$ cat src/rtl/uart_tx_arbiter.sv
// Round-robin arbiter that shares one uart_tx between NREQ byte producers.
// Define UART_ARB_FIXED_PRIORITY_EN to make the lowest valid index always win.
module uart_tx_arbiter #(
  parameter int NREQ        = 4,
  parameter int HOLD_CYCLES = 2,
  parameter int GAP_CYCLES  = 11,
  localparam int IDW        = $clog2(NREQ)
) (
  input  logic              clk_baud,
  input  logic              rst,
  input  logic [NREQ-1:0]   req_valid,
  input  logic [NREQ*8-1:0] req_data,
  output logic [NREQ-1:0]   req_ready,
  output logic [7:0]        bus_out,
  output logic              busy,
  output logic [IDW-1:0]    grant_id,
  output logic              zero_drop
);

  // state | meaning
  // IDLE  | bus_out idle, req_ready offered to the current winner
  // HOLD  | accepted byte driven on bus_out
  // GAP   | bus_out forced to 0 while uart_tx shifts the frame out

  localparam int CNT_MAX = (HOLD_CYCLES > GAP_CYCLES) ? HOLD_CYCLES : GAP_CYCLES;
  localparam int CW      = $clog2(CNT_MAX + 1);

  if (HOLD_CYCLES < 1) begin : g_bad_hold
    $error("uart_tx_arbiter: HOLD_CYCLES must be >= 1");
  end
  if (GAP_CYCLES < 1) begin : g_bad_gap
    $error("uart_tx_arbiter: GAP_CYCLES must be >= 1");
  end

  typedef enum logic [1:0] {IDLE, HOLD, GAP} state_t;

  state_t         state;
  logic [IDW-1:0] ptr;
  logic [CW-1:0]  cnt;
  logic           win_found;
  logic [IDW-1:0] win_idx;
  logic [7:0]     win_data;
  logic           xfer;

  // Later loop iterations override earlier ones, so scan from the lowest priority.
  always_comb begin
    win_found = 1'b0;
    win_idx   = '0;
`ifdef UART_ARB_FIXED_PRIORITY_EN
    for (int i = NREQ - 1; i >= 0; i--) begin
      if (req_valid[i]) begin
        win_found = 1'b1;
        win_idx   = IDW'(i);
      end
    end
`else
    for (int k = NREQ; k >= 1; k--) begin
      for (int i = 0; i < NREQ; i++) begin
        if (req_valid[i] && ((int'(ptr) + k) % NREQ) == i) begin
          win_found = 1'b1;
          win_idx   = IDW'(i);
        end
      end
    end
`endif
  end

  always_comb begin
    win_data = '0;
    for (int i = 0; i < NREQ; i++) begin
      if (win_idx == IDW'(i)) win_data = req_data[8*i +: 8];
    end
  end

  always_comb begin
    req_ready = '0;
    for (int i = 0; i < NREQ; i++) begin
      if (rst && state == IDLE && win_found && win_idx == IDW'(i)) req_ready[i] = 1'b1;
    end
  end

  assign xfer = |(req_valid & req_ready);

  always_ff @(posedge clk_baud) begin
    if (!rst) begin
      state     <= IDLE;
      ptr       <= IDW'(NREQ - 1);
      cnt       <= '0;
      bus_out   <= '0;
      busy      <= 1'b0;
      grant_id  <= '0;
      zero_drop <= 1'b0;
    end else begin
      zero_drop <= 1'b0;
      case (state)
        IDLE: begin
          if (xfer) begin
            ptr      <= win_idx;
            grant_id <= win_idx;
            if (win_data != 8'h00) begin
              bus_out <= win_data;
              busy    <= 1'b1;
              cnt     <= CW'(HOLD_CYCLES - 1);
              state   <= HOLD;
            end else begin
              zero_drop <= 1'b1;
            end
          end
        end
        HOLD: begin
          if (cnt == '0) begin
            bus_out <= '0;
            cnt     <= CW'(GAP_CYCLES - 1);
            state   <= GAP;
          end else begin
            cnt <= cnt - CW'(1);
          end
        end
        GAP: begin
          if (cnt == '0) begin
            busy  <= 1'b0;
            state <= IDLE;
          end else begin
            cnt <= cnt - CW'(1);
          end
        end
        default: state <= IDLE;
      endcase
    end
  end

endmodule

$ cat config.mk
export PLATFORM = ihp-sg13g2
export DESIGN_NAME = uart_tx_arbiter
export DESIGN_NICKNAME = d
export VERILOG_FILES = /design/src/rtl/uart_tx_arbiter.sv
export SDC_FILE = /design/constraint.sdc
export NUM_CORES = 1
export LEC_CHECK = 0
export ABC_AREA = 1
export BUFFER_PORTS_ARGS = -buffer_cell sg13g2_buf_2
export CAP_MARGIN = 20
export CORE_MARGIN = 20
export CORE_UTILIZATION = 40
export DETAILED_ROUTE_END_ITERATION = 12
export RECOVER_POWER = 25
export REMOVE_ABC_BUFFERS = 1
export SLEW_MARGIN = 10
export SYNTH_ARGS = -nofsm -noshare
export SYNTH_HDL_FRONTEND = slang
export SYNTH_SLANG_ARGS = --single-unit
$ cat constraint.sdc
create_clock -name clk_baud -period 4.69 [get_ports clk_baud]
set_clock_uncertainty 0.05 [all_clocks]
set_input_delay 0.469 -clock clk_baud [delete_from_list [all_inputs] [get_ports clk_baud]]
set_output_delay 0.469 -clock clk_baud [all_outputs]
set_load 0.03 [all_outputs]
== Word-level counts from Yosys, hierarchy flattened ==
Cells that the tools add are included.

* Add/subtract/negate cells: 5
* Eq/ne operators: 22
* Mux-type cells: 58
* Bitwise gates (word level): 5
* Reductions and logical operators: 44

{| class="wikitable"
|+ Operators by type and width
! operator !! count
|-
| $logic_not 32->1 || 4
|-
| $mux 8 || 7
|-
| $mux 2 || 18
|-
| $mux 1 || 25
|-
| $eq 3x3->1 const B || 8
|-
| $logic_and 1x1->1 || 22
|-
| $mux 4 || 4
|-
| $pmux 8 s2 || 1
|-
| $reduce_and 4->1 || 4
|-
| $eq 3x2->1 const B || 4
|-
| $pmux 4 s3 || 1
|-
| $ne 2x2->1 const B || 4
|-
| $reduce_bool 8->1 || 1
|-
| $reduce_or 2->1 || 4
|-
| $eq 2x2->1 const B || 3
|-
| $pmux 2 s3 || 1
|-
| $add 2x1->2 const B || 2
|-
| $add 2x2->2 const B || 2
|-
| $and 1x1->1 const A || 4
|-
| $and 4x4->4 || 1
|-
| $eq 2x1->1 const B || 2
|-
| $logic_not 2->1 || 2
|-
| $logic_not 4->1 || 1
|-
| $reduce_bool 2->1 || 2
|-
| other kinds (7) || 7
|}

* Register bits after elaboration: 20
* Bits of input ports: 38
* Output and inout bits: 16

== Logic depth before layout (Yosys ltp) ==
Gate-level depths: netlist (run 1).

* Depth after elaboration: 29
* Gate-level depth with buffers: 27
* Mapped depth without buffers: 27

== Least setup slack after synthesis (run 1) ==
OpenSTA, ideal clock, no wires.

* Path type: input-to-reg
* From: in req_valid[3]
* To: reg bus_out[1]
* Setup time: 0.120 ns
* Arrival time: 1.890 ns
* Slack: 2.630 ns
* Cell stages on the path: 26
* Buffers on the path: 2
* Path through: nand3_1 -> nand2_1 -> nand2_1 -> nand2_2 -> nand2_2 -> nand2_2 -> nand2_2 -> nand2_2 -> nand2_2 -> nand2_2 -> nand2_2 -> nand3b_1 -> buf_2 -> inv_2 -> a21oi_1 -> nand2_1 -> nor2_1 -> nand2_1 -> nor2_1 -> nand2_2 -> nand2_2 -> nand2_2 -> buf_8 -> nand3_1 -> nand2_1 -> nor2_1

* Word-level cells in the longest chain between the ends: 22
* Elaborated cells between the ends (all ways): 56
* Classes of those cells: eq/ne (5); mux (37); bitwise (1); reduce/logical (13)

{| class="wikitable"
|+ Ends and longest elaborated chain
! what !! line !! text
|-
| from (decl) || 11 || <nowiki>input logic [NREQ-1:0] req_valid,</nowiki>
|-
| $logic_and 1x1->1 || 59 || <nowiki>if (req_valid[i] && ((int'(ptr) + k) % NREQ) == i) begin</nowiki>
|-
| $mux 2 (13 in a row) || 59 ||
|-
| $logic_not 2->1 || 71, 78 ||
|-
| $mux 8 (4 in a row) || 71 || <nowiki>if (win_idx == IDW'(i)) win_data = req_data[8*i +: 8];</nowiki>
|-
| $reduce_bool 8->1 / $mux 8 (equally long branches) || 100 || <nowiki>if (win_data != 8'h00) begin</nowiki>
|-
| $ne 2x1->1 (no line) / $mux 8 (equally long branches) || n/a ||
|-
| $reduce_and 4->1 (no line) / $pmux 8 s2 (equally long branches) || n/a ||
|-
| to (signal assigned) || 101 || <nowiki>bus_out <= win_data;</nowiki>
|-
| to (decl) || 14 || <nowiki>output logic [7:0] bus_out,</nowiki>
|}

Several ways; a longest one is shown, not always the timed one. The select of a mux whose other input is x is not followed.
A chain may end at the register's enable or synchronous reset.

== Worst setup path in the final report (run 1) ==
* From: in req_valid[3]
* To: reg cnt[2]

* Word-level cells in the longest chain between the ends: 22
* Elaborated cells between the ends (all ways): 53
* Classes of those cells: eq/ne (5); mux (34); bitwise (1); reduce/logical (13)

{| class="wikitable"
|+ Ends and longest elaborated chain
! what !! line !! text
|-
| $logic_and 1x1->1 || 59 ||
|-
| $mux 2 (13 in a row) || 59 ||
|-
| $logic_not 2->1 || 71, 78 ||
|-
| $mux 8 (4 in a row) || 71 ||
|-
| $reduce_bool 8->1 || 100 ||
|-
| $ne 2x1->1 (no line) || n/a ||
|-
| $reduce_and 4->1 (no line) (*) || n/a ||
|-
| to (signal assigned) || 103 || <nowiki>cnt <= CW'(HOLD_CYCLES - 1);</nowiki>
|-
| to (signal assigned) || 113 || <nowiki>cnt <= CW'(GAP_CYCLES - 1);</nowiki>
|-
| to (signal assigned) || 116 || <nowiki>cnt <= cnt - CW'(1);</nowiki>
|-
| to (decl) || 39 || <nowiki>logic [CW-1:0] cnt;</nowiki>
|}

Mark *: on every way between the ends. The rest lies on a longest branch, timed or not.

==> summary.md, run 1 <==
The run gives 5780 um as the HPWL after detailed placement. The tools report the number of antenna violations at the first check in global routing as 0. The largest net degree at the start of global routing was 9; the reg2reg setup slack was 2.35 ns. Final-report setup violation count: 0. Sequential cell area fraction in the yosys report: 0.332.

STA puts the critical path data arrival time at 2.36 ns. The die covers 15900 um2. The number of vias per cell was 5.07; the synthesized instance count was 254. The horizontal extent of the die came out at 126 um. Sorting the synthesized cells by area gives the leading types as sg13g2_dfrbpq_1 (33%), sg13g2_nand2_1 (13%), sg13g2_nor2_1 (9.6%). The worst setup path is captured at a flip-flop. After floorplanning, the core was divided into 22 placement rows. TritonCTS built the clock tree.

At the worst endpoint, the required time is 4.70 ns. For this design, the CTS-stage hold fixing added 0 buffers. The overall global routing resource usage came out at 0.0603.

The yosys synthesis warning count is 1, and the number of setup buffers added after CTS is 0. The remaining global-route overflow was 0; the number of inserted diodes was 0. The tightest min-delay check is of the flip-flop to flip-flop type.

The logs give 0 for the final antenna-violating net count and 2 for the H-tree level count. Counting the fill cells in the layout gives 467. The number of maximum-capacitance violations came out at 0. The routed design has 6660 um of wire. Setup repair after global routing left no endpoint under its margin.

The clock insertion delay at the later pin of the skew report was 0.19 ns. The placeable core area is 7110 um2. The fraction of final layout cells with drive strength greater than 1 is 0.230, and the remaining design rule violation count is 0.

The congestion estimate from routability-driven global placement came to 0.511. The run finished with clean final reports. The max-fanout violation count came out at 0. 54 I/O pins were placed.

The worst-case headroom to the max-slew limit was 0.897; the total of buffers placed on input and output ports was 53. For the final routed database, the setup TNS stands at 0 ns. The tools report the post-synthesis cell type count as 26. The final-report max-slew violation count was 0.

The net count of the finished layout is 375. The worst setup path is launched from an input port. The clock transition time at the flip-flop clock pins of the worst setup and hold paths was 0.04 ns; the wire length of the first global-routing pass was 10600 um.

The tree is rooted in a sg13g2_buf_4. The run gives 0 as the number of tapcells. The register area is 980 um2, and the die span in y is 126 um. The run gives 4 as the number of optimization iterations in the first detailed-route pass. At the pin with the least slew margin, the transition time is 0.259 ns. For the starting utilization of the core area, the log shows 0.416. Along the worst path, the maximum fanout reaches 8. No sink is reached through more buffers than the 2 on the longest clock path.

In the final layout, the multi-input gates occupy 1760 um2. The synthesis-to-finish area growth is 23.2%. The fmax is 425 MHz. The number of hold violations in the final report is 0.

The number of CTS-inserted buffers came out at 5. The number of global-route vias before repair was 1751; the shortest clock period the worst path allows after layout was 2.35 ns. The routed layout has 1698 vias. The number of sinks handled by clock tree synthesis came out at 20.

The most frequently used flop master after synthesis was sg13g2_dfrbpq_1. Of all cell types, the one taking the most synthesized area is sg13g2_dfrbpq_1. The most common cell in the synthesized netlist is sg13g2_nand2_1. After detailed routing, the average wire length per cell comes to 19.9 um. The post-synthesis average cell area is 11.6 um2. The area share of the leading cell type in the synthesized netlist was 0.332; the cell area after synthesis was 2950 um2. For the total of cells resized after clock tree synthesis, the log shows 0. Share of the clock period used by the worst path after layout: 0.502.

Total of flip-flops plus latches after synthesis: 20. The critical path is of the input port to flip-flop type. The first-iteration detailed-routing DRC count was 57. Counting instances in the post-synthesis netlist gives the leading cell types as sg13g2_nand2_1 (51), sg13g2_nor2_1 (39), sg13g2_nor2b_1 (25).
## cells in the final DEF, fill, tap and decap left out, drive strengths merged
cell,instances
o21ai,16
nor2b,25
dfrbpq,20
xnor2,1
and2,1
a221oi,1
a21o,2
inv,25
nand2,70
nand3,19
nand4,9
nor3,2
nor2,42
tiehi,20
nand3b,1
nand2b,3
buf,67
a21oi,11
## state kept, by name, summed over array words and instances, names as in the netlist
signal / flops
bus_out: 8
cnt: 4
grant_id: 2
ptr: 2
state: 2
busy: 1
zero_drop: 1
## cell type report
type	count	area share
Timing Repair Buffer	62	0.146
Multi-Input combinational cell	203	0.485
Tie cell	20	0.0399
Clock buffer	5	0.0200
Sequential cell	20	0.269
Inverter	25	0.0404
## kinds of logic (layout without fill, tap and decap cells)
group                     count (synthesis)  count (layout)  share of synthesized area
and+or+nand+nor                         172             172                      0.493
AOI/OAI and AO/OA                        30              30                     0.0989
buffers and inverters                    30              92                     0.0688
DFF                                      20              20                      0.332
other                                     1              20                    0.00246
xor gates and xnor gates                  1               1                    0.00491
## worst max-delay path, cell delays in order
cell	delay, ns
sg13g2_buf_2	0.08
sg13g2_nand3_1	0.06
sg13g2_nand2_1	0.08
sg13g2_nand2_1	0.05
sg13g2_nand2_2	0.05
sg13g2_nand2_2	0.03
sg13g2_nand2_2	0.05
sg13g2_nand2_2	0.03
sg13g2_nand2_2	0.05
sg13g2_nand2_2	0.03
sg13g2_nand2_2	0.05
sg13g2_nand2_2	0.04
sg13g2_nand2_2	0.06
sg13g2_nand2b_1	0.09
sg13g2_buf_1	0.15
sg13g2_nor2b_1	0.05
sg13g2_nor2_1	0.06
sg13g2_nand2_1	0.08
sg13g2_nor2_1	0.07
sg13g2_nand2_1	0.07
sg13g2_nor2_2	0.07
sg13g2_nand2_2	0.07
sg13g2_nand2_2	0.06
sg13g2_nand2_2	0.11
sg13g2_buf_1	0.16
sg13g2_nand3_1	0.06
sg13g2_nand2_1	0.05
sg13g2_nor2_1	0.06
## through the flow
step | cell area (um2) | setup slack [ns] | instances | util | hold WS [ns]
6_report | 3640 | 2.34 | 335 | 0.512 | 0.259
5_1_grt | 3640 | 2.03 | 335 | 0.512 | 0.272
4_1_cts | 3650 | 2.34 | 335 | 0.514 | 0.263
3_5_place_dp | 3580 | 2.15 | 330 | 0.504 | 0.250
3_3_place_gp | 3580 | 2.24 | 330 | 0.504 | 0.249
2_1_floorplan | 3040 | 2.61 | 268 | - | 0.241
## worst paths after layout
check	end	start	cells past startpoint
hold reg to reg	grant_id[1]	grant_id[1]	2
hold / removal	grant_id[1]	grant_id[1]	2
setup / recovery	cnt[2]	req_valid[3]	28
setup reg to reg	cnt[2]	ptr[1]	22
## per-layer routing
layer	wire, um	global-route usage
Metal5	0	0
Metal4	36	0
Metal3	2740	0.0883
Metal2	3880	0.162
Power of run 1 is left out: the tool's default activity adds up to more than one toggle a clock period on the data nets, which glitch-free logic cannot reach.
==> run 2: changes to the inputs <==
- PLACE_DENSITY: unset -> 0.66
- clock period: 4.69 -> 2.1 ns (I/O delays scaled with it)
==> summary.md, run 2 (same netlist as run 1, synthesis figures left out) <==
The tools report the worst slack after detailed placement as -0.0516 ns (was 2.15 ns). The terminating pin of the worst hold path was cnt[1] (was grant_id[1]). The logs give 451 (was 467) for the count of fill cells added during filler insertion and 3690 um2 (was 3580 um2) for the placed standard-cell area. The sort of element at the start of the critical path is a flip-flop (was an input port). The run gives 0 (unchanged) as the number of hold violations in the final report. Number of CTS-inserted buffers: 5 (unchanged).

Startpoint of the worst hold path: rst (was grant_id[1]). The checks that failed: negative setup slack. The horizontal extent of the die was 126 um (unchanged).

The placeable core area is 7110 um2 (unchanged). The number of vias per cell is 5.10 (was 5.07), and the maximum count of clock buffers along a single path is 2 (unchanged). The share of the clock period used by the worst path after layout came out at 1.01. The commonest non-fill, non-tap cell in the layout is sg13g2_buf_2 (was sg13g2_nand2_1). The smallest clock period supported by the final layout is computed as 2.11 ns. The worst hold-check path type is input port to flip-flop (was flip-flop to flip-flop). For the wire length of the first global-routing pass, the log shows 10600 um (about the same). For the Metal3 wirelength from detailed routing, the log shows 2880 um (was 2740 um).

The total of buffers placed on input and output ports works out to 53 (unchanged). The register with the most flip-flops is bus_out (unchanged). The transition time at the pin with the least slew margin was 0.221 ns (was 0.259 ns); the depth of the worst register-to-register path was 23 (was 22).

The run gives 0 (unchanged) as the number of inserted diodes. The tools report the endpoint required time on the critical path as 2.12 ns (was 4.70 ns). The run gives -0.01 ns (was 2.35 ns) as the reg2reg setup slack.

The maximum fanout encountered on the critical timing path works out to 8 (unchanged). The cell depth of the worst hold path is 3 (was 2). TritonCTS built the clock tree.

The worst slack on hold paths is 0.184 ns (was 0.259 ns), and the die span in y is 126 um (unchanged). The tools report the post-route cell area as 4110 um2 (was 3640 um2). For the final estimated routing congestion in global placement, the log shows 0.501 (was 0.511). The overall global routing resource usage is 0.0594 (was 0.0603), and the routed wirelength normalized by instance count is 20.1 um (was 19.9 um). The logs give 4150 um (was 3880 um) for the total routed wire length on the Metal2 layer and 0 (unchanged) for the number of antenna violations at the first check in global routing. Setup repair after global routing could not meet its margin everywhere.

The row count is 22 (unchanged). The final-report max-slew violation count came out at 0 (unchanged). The critical path goes through inv_4, nor2_2, nand2_2, inv_2, a21oi_2, o21ai_1, nand3_1, a21o_2, buf_1, buf_2, nand4_1, nand2_2, nor2_1, nand2_1, nor2_2, nand2_2, nand2_2, nand2_2, buf_1, nand2_2, inv_2, nor2_1, nor2_1. Based on the critical path, the design can be clocked at up to 473 MHz. The number of optimization iterations in the first detailed-route pass was 4 (unchanged); the routed wire length was 7290 um (was 6660 um).

The tools report the sort of element at the end of the critical path as a flip-flop (unchanged). The flow ran to the end, but the final reports show violations. The fraction of final layout cells with drive strength greater than 1 is 0.380 (was 0.230).

For the number of top-level design ports, the log shows 54 (unchanged). The number of global-route vias before repair is 1797 (was 1751). Regs by FF count: bus_out (8), cnt (4) (unchanged).

The peak per-stage delay on the critical path came out at 0.22 ns (was 0.16 ns). Most frequent cells in the layout: sg13g2_buf_2 (50), sg13g2_nand2_1 (35), sg13g2_nand2_2 (35), sg13g2_buf_1 (35), sg13g2_nor2_1 (26) (was sg13g2_nand2_1 (51), sg13g2_buf_2 (44), sg13g2_nor2_1 (39)). Wire length on Metal4: 270 um (was 36 um). The root buffer cell was sg13g2_buf_4 (unchanged). The reg-to-reg critical path startpoint is ptr[1] (unchanged). The hold buffer count at CTS was 0 (unchanged); the combined area of the multi-input logic cells was 1940 um2 (was 1760 um2).

Slowest cell on the critical path: sg13g2_dfrbpq_2 (was sg13g2_buf_1). The count of non-filler cells in the finished layout came out at 363 (was 335). The run gives 983 um2 (was 980 um2) as the register area. The reg-to-reg critical path endpoint was cnt[3] (was cnt[2]). The tools report the largest net degree at the start of global routing as 9 (unchanged). The cell type with the highest occurrence count on the critical path was sg13g2_nand2_2 (unchanged).

The HPWL after detailed placement came out at 5740 um (was 5780 um). The run gives 403 (was 375) as the net count reported at finish. The critical path start-end classification was flip-flop to flip-flop (was input port to flip-flop).

The logs give 0 (unchanged) for the remaining global-route overflow and 340 (was 330) for the cell count after placement. The first-iteration detailed-routing DRC count came out at 94 (was 57). For the starting utilization of the core area, the log shows 0.416 (unchanged).

For the max-fanout violation count, the log shows 0 (unchanged). The final antenna-violating net count was 0 (unchanged); the number of tapcells was 0 (unchanged). The arrival time at the worst endpoint was 2.14 ns (was 2.36 ns); the H-tree level count was 2 (unchanged).

The setup slack of the critical path after layout was -0.0141 ns (was 2.34 ns); the final-report setup violation count was 3 (was 0). Number of flip-flops in the largest register: 8 (unchanged). The clock insertion delay at the later pin of the skew report is 0.19 ns (about the same), and the synthesis-to-finish area growth is 39.2% (was 23.2%). The number of maximum-capacitance violations was 0 (unchanged); the full die area was 15900 um2 (unchanged). The vias after detailed routing was 1852 (was 1698); the clock transition time at the flip-flop clock pins of the worst setup and hold paths was 0.04 ns (about the same). For the number of sinks handled by clock tree synthesis, the log shows 20 (unchanged). For the remaining design rule violation count, the log shows 0 (unchanged).

The worst-case headroom to the max-slew limit was 0.912 (was 0.897).
==> run 2: cell types whose count changed in the layout (fill, tap and decap cells not counted), moves of 4 or more <==
cell	before	now
sg13g2_buf_2	44	50
sg13g2_nor2b_2	0	12
sg13g2_a21oi_2	1	5
sg13g2_nor2_1	39	26
sg13g2_nor2_2	3	16
sg13g2_nor2b_1	25	13
sg13g2_buf_1	18	35
sg13g2_buf_8	0	4
sg13g2_nand2_1	51	35
sg13g2_nand2_2	19	35
sg13g2_a21oi_1	10	6
==> run 2: worst max-delay path by stage <==
| stage | from | end | slack (ns) | cells past startpoint |
|---|---|---|---|---|
| after global routing | ptr[1] | cnt[1] | -0.14 | 24 |
| after detailed placement | ptr[1] | cnt[2] | -0.05 | 24 |
| final | ptr[1] | cnt[3] | -0.01 | 23 |
| after global placement | ptr[1] | cnt[1] | -0.006 | 22 |
| after CTS | ptr[1] | cnt[3] | 0.003 | 24 |
| after floorplan | ptr[1] | bus_out[0] | 0.10 | 22 |
==> run 2: metrics by stage <==
| stage | util | TNS [ns] |
|---|---|---|
| after global routing | 0.579 | -1.64 |
| after floorplan | - | 0 |
| after global placement | 0.519 | -0.00629 |
| after CTS | 0.531 | 0 |
| final | 0.579 | -0.0219 |
| after detailed placement | 0.519 | -0.448 |
==> run 2: layout make-up <==
type	instances	share of cell area
Timing Repair Buffer	90	0.199
Multi-Input combinational cell	203	0.472
Sequential cell	20	0.239
Clock buffer	5	0.0177
Tie cell	20	0.0353
Inverter	25	0.0375
==> run 2: repair_timing <==
item,4_1_cts,5_1_grt
hold endpoints to repair,0,0
setup buffers,1,18
gates cloned,0,0
endpoints found under the setup margin,12,13
resized for setup,2,54
pin swaps,1,19
==> run 2: worst max-delay path, delay by kind of cell (launching register included) <==
family | cells | cell delay, ns
AO/OA/AOI/OAI | 3 | 0.31
buffers and inverters | 6 | 0.40
flip-flops | 1 | 0.22
AND/OR/NAND/NOR | 14 | 1.03
==> run 2: metal layers <==
| metal | track usage | share of wire | vias to the layer above |
|---|---|---|---|
| Metal5 | 0 | 0 | - |
| Metal4 | 0.00240 | 0.037 | 0 |
| Metal3 | 0.0895 | 0.39 | 42 |
| Metal2 | 0.154 | 0.57 | 782 |
| Metal1 | - | - | 1028 |
Power of run 2 is left out for the same reason.
==> run 3: changes to the inputs <==
- CORE_UTILIZATION: 40 -> 39
- PLACE_DENSITY: 0.66 -> unset
- clock period: 2.1 -> 2.75 ns (I/O delays scaled with it)
==> summary.md, run 3 (same netlist as run 1, synthesis figures left out) <==
The run gives 230 nW as the static power due to leakage. The placed standard-cell area is 3580 um2 (was 3690 um2), and the fraction of final layout cells with drive strength greater than 1 is 0.230 (was 0.380). The synthesis-to-finish area growth is 23.2% (was 39.2%).

The first-iteration detailed-routing DRC count is 55 (was 94). Setup repair after global routing left no endpoint under its margin. The number of global-route vias before repair came out at 1829 (was 1797).

The share of the clock period used by the worst path after layout works out to 0.867 (was 1.01). The tools report the count of non-filler cells in the finished layout as 335 (was 363). The tools report the root buffer cell as sg13g2_buf_4 (unchanged). Maximum fanout encountered on the critical timing path: 7 (was 8). The HPWL after detailed placement is 5540 um (was 5740 um). The logs give 0 (was 2) for the total of cells resized after clock tree synthesis and 484 (was 451) for the count of fill cells added during filler insertion. The logs give 6400 um (was 7290 um) for the routed wire length and 0 (unchanged) for the number of antenna violations at the first check in global routing.

The slowest cell on the critical path is sg13g2_dfrbpq_1 (was sg13g2_dfrbpq_2). Kind of cell adding the most delay to the critical path: simple AND/OR/NAND/NOR gates (unchanged). Fmax: 420 MHz (was 473 MHz). The final antenna-violating net count is 0 (unchanged), and the final-report setup violation count is 0 (was 3). The net count reported at finish was 375 (was 403); the shortest clock period the worst path allows after layout was 2.38 ns (was 2.11 ns). Overall global routing resource usage: 0.0581 (was 0.0594).

The logs give 0.506 (was 0.579) for the core occupancy in the finished layout and 2.76 ns (was 2.12 ns) for the endpoint required time on the critical path. The number of vias per cell was 5.12 (was 5.10). The sequential share of power was 0.311; the clock transition time at the flip-flop clock pins of the worst setup and hold paths was 0.04 ns (about the same). Critical path start-end classification: flip-flop to flip-flop (unchanged). The design draws 1.92 mW. The tools report the number of setup buffers added after CTS as 0 (was 1). The remaining global-route overflow is 0 (unchanged). The horizontal extent of the die works out to 127 um (was 126 um). The logs give 0 ns (was -0.0219 ns) for the accumulated negative setup slack and 7190 um2 (was 7110 um2) for the placeable core area. The number of inserted diodes was 0 (unchanged); the peak ir drop on the vdd network was 0.00785 V.

For the largest net degree at the start of global routing, the log shows 9 (unchanged). Regs by FF count: bus_out (8), cnt (4) (unchanged). The setup slack of the critical path after layout was 0.366 ns (was -0.0141 ns). The run gives 0 (unchanged) as the max-fanout violation count.

The tools report the wire length of the first global-routing pass as 10700 um (was 10600 um). Register with the most flip-flops: bus_out (unchanged). The number of CTS-inserted buffers came out at 5 (unchanged). The row count came out at 22 (unchanged). The routed wirelength normalized by instance count was 19.1 um (was 20.1 um); the number of buffers and inverters on the critical path was 5 (was 6). The tools report the register area as 980 um2 (was 983 um2). The switching power summed over all nets is 873 uW.

The peak per-stage delay on the critical path is 0.28 ns (was 0.22 ns), and the post-route cell area is 3640 um2 (was 4110 um2). The run gives 54 (unchanged) as the number of top-level design ports. The maximum count of clock buffers along a single path is 2 (unchanged). Worst hold-check path type: input port to flip-flop (unchanged).

The tools report the number of sinks handled by clock tree synthesis as 20 (unchanged). The starting utilization of the core area is 0.411 (was 0.416). Critical-path cell list: inv_4, nor2_2, nand2_1, nand2_1, inv_1, o21ai_1, nand3_1, a21o_2, nand3b_1, inv_2, a21oi_1, nand2_1, nor2_1, nand2_1, nor2_2, nand2_2, nand2_2, nand2_2, buf_1, nand2_2, inv_2, nor2_1, nor2_1 (was inv_4, nor2_2, nand2_2, inv_2, a21oi_2, o21ai_1, nand3_1, a21o_2, buf_1, buf_2, nand4_1, nand2_2, nor2_1, nand2_1, nor2_2, nand2_2, nand2_2, nand2_2, buf_1, nand2_2, inv_2, nor2_1, nor2_1). The run gives 0.18 ns (was 0.19 ns) as the clock insertion delay at the later pin of the skew report. The total of buffers placed on input and output ports came out at 53 (unchanged). Cell count after placement: 330 (was 340).

Most frequent cells in the layout: sg13g2_nand2_1 (51), sg13g2_buf_2 (44), sg13g2_nor2_1 (39) (was sg13g2_buf_2 (50), sg13g2_nand2_1 (35), sg13g2_nand2_2 (35), sg13g2_buf_1 (35), sg13g2_nor2_1 (26)). The number of flip-flops in the largest register works out to 8 (unchanged). The run gives 0.067 as the clock share of power.

The run gives 0.350 ns (was -0.0516 ns) as the worst slack after detailed placement. Vias after detailed routing: 1716 (was 1852). Final-report max-slew violation count: 0 (unchanged). The sort of element at the end of the critical path is a flip-flop (unchanged).

For the fraction of power consumed by combinational cells, the log shows 0.622. The fraction of power spent switching nets was 0.454. The H-tree level count is 2 (unchanged), and the full die area is 16100 um2 (was 15900 um2).

The transition time at the pin with the least slew margin came out at 0.261 ns (was 0.221 ns). For the hold buffer count at CTS, the log shows 0 (unchanged). The worst slack on hold paths was 0.251 ns (was 0.184 ns).

The flow ran to the end, and the final reports show no timing, DRC or antenna violations. Final estimated routing congestion in global placement: 0.495 (was 0.501). TritonCTS built the clock tree. The tools report the arrival time at the worst endpoint as 2.40 ns (was 2.14 ns).

The number of optimization iterations in the first detailed-route pass is 4 (unchanged). Cell internal power was estimated by the tool at 1.05 mW. The number of hold violations in the final report is 0 (unchanged), and the power density normalized to cell area is 528 nW/um2. The number of maximum-capacitance violations is 0 (unchanged).

The sort of element at the start of the critical path was a flip-flop (unchanged). The run gives 0 (unchanged) as the number of tapcells. Commonest non-fill, non-tap cell in the layout: sg13g2_nand2_1 (was sg13g2_buf_2). Remaining design rule violation count: 0 (unchanged).

For the worst-case headroom to the max-slew limit, the log shows 0.896 (was 0.912). The die span in y was 127 um (was 126 um). The combined area of the multi-input logic cells is 1760 um2 (was 1940 um2).
## run 3: final cells by class
type,count,area share
clock buffers,5,0.0200
inverters,25,0.0404
multi-input cells,203,0.485
flip-flops and latches,20,0.269
tie cells,20,0.0399
repair buffers,62,0.146
## run 3: layer usage
metal   wire length, um  global-route usage  vias up
Metal5                0                   0        -
Metal4               98                   0        0
Metal3             2760              0.0909       21
Metal2             3530               0.149      727
Metal1                -                   -      968
## run 3: power by group through the flow
| stage | clock (mW) | combinational (mW) | sequential [mW] |
|---|---|---|---|
| after floorplan | 0 | 0.857 | 0.644 |
| after global placement | 0 | 1.20 | 0.600 |
| after detailed placement | 0 | 1.21 | 0.603 |
| after CTS | 0.133 | 1.21 | 0.599 |
| after global routing | 0.142 | 1.38 | 0.606 |
| final | 0.128 | 1.20 | 0.598 |
## run 3: path summary, 6_finish.rpt
path,startpoint,to,slack [ns],depth (start not counted)
worst max-delay path,ptr[1],bus_out[2],0.37,23
worst min-delay path,rst,bus_out[7],0.25,3
worst max register to register,ptr[1],bus_out[2],0.37,23
worst min register to register,grant_id[1],grant_id[1],0.26,2
## run 3: worst reg2reg max path: cells and delay by family (launching register included)
family / cells / stage delay [ns]
and+or+nand+nor: 15 / 1.23
buffers and inverters: 5 / 0.41
AOI/OAI and AO/OA: 3 / 0.30
DFF: 1 / 0.28
Note: power is estimated with default switching activity, not from simulation.
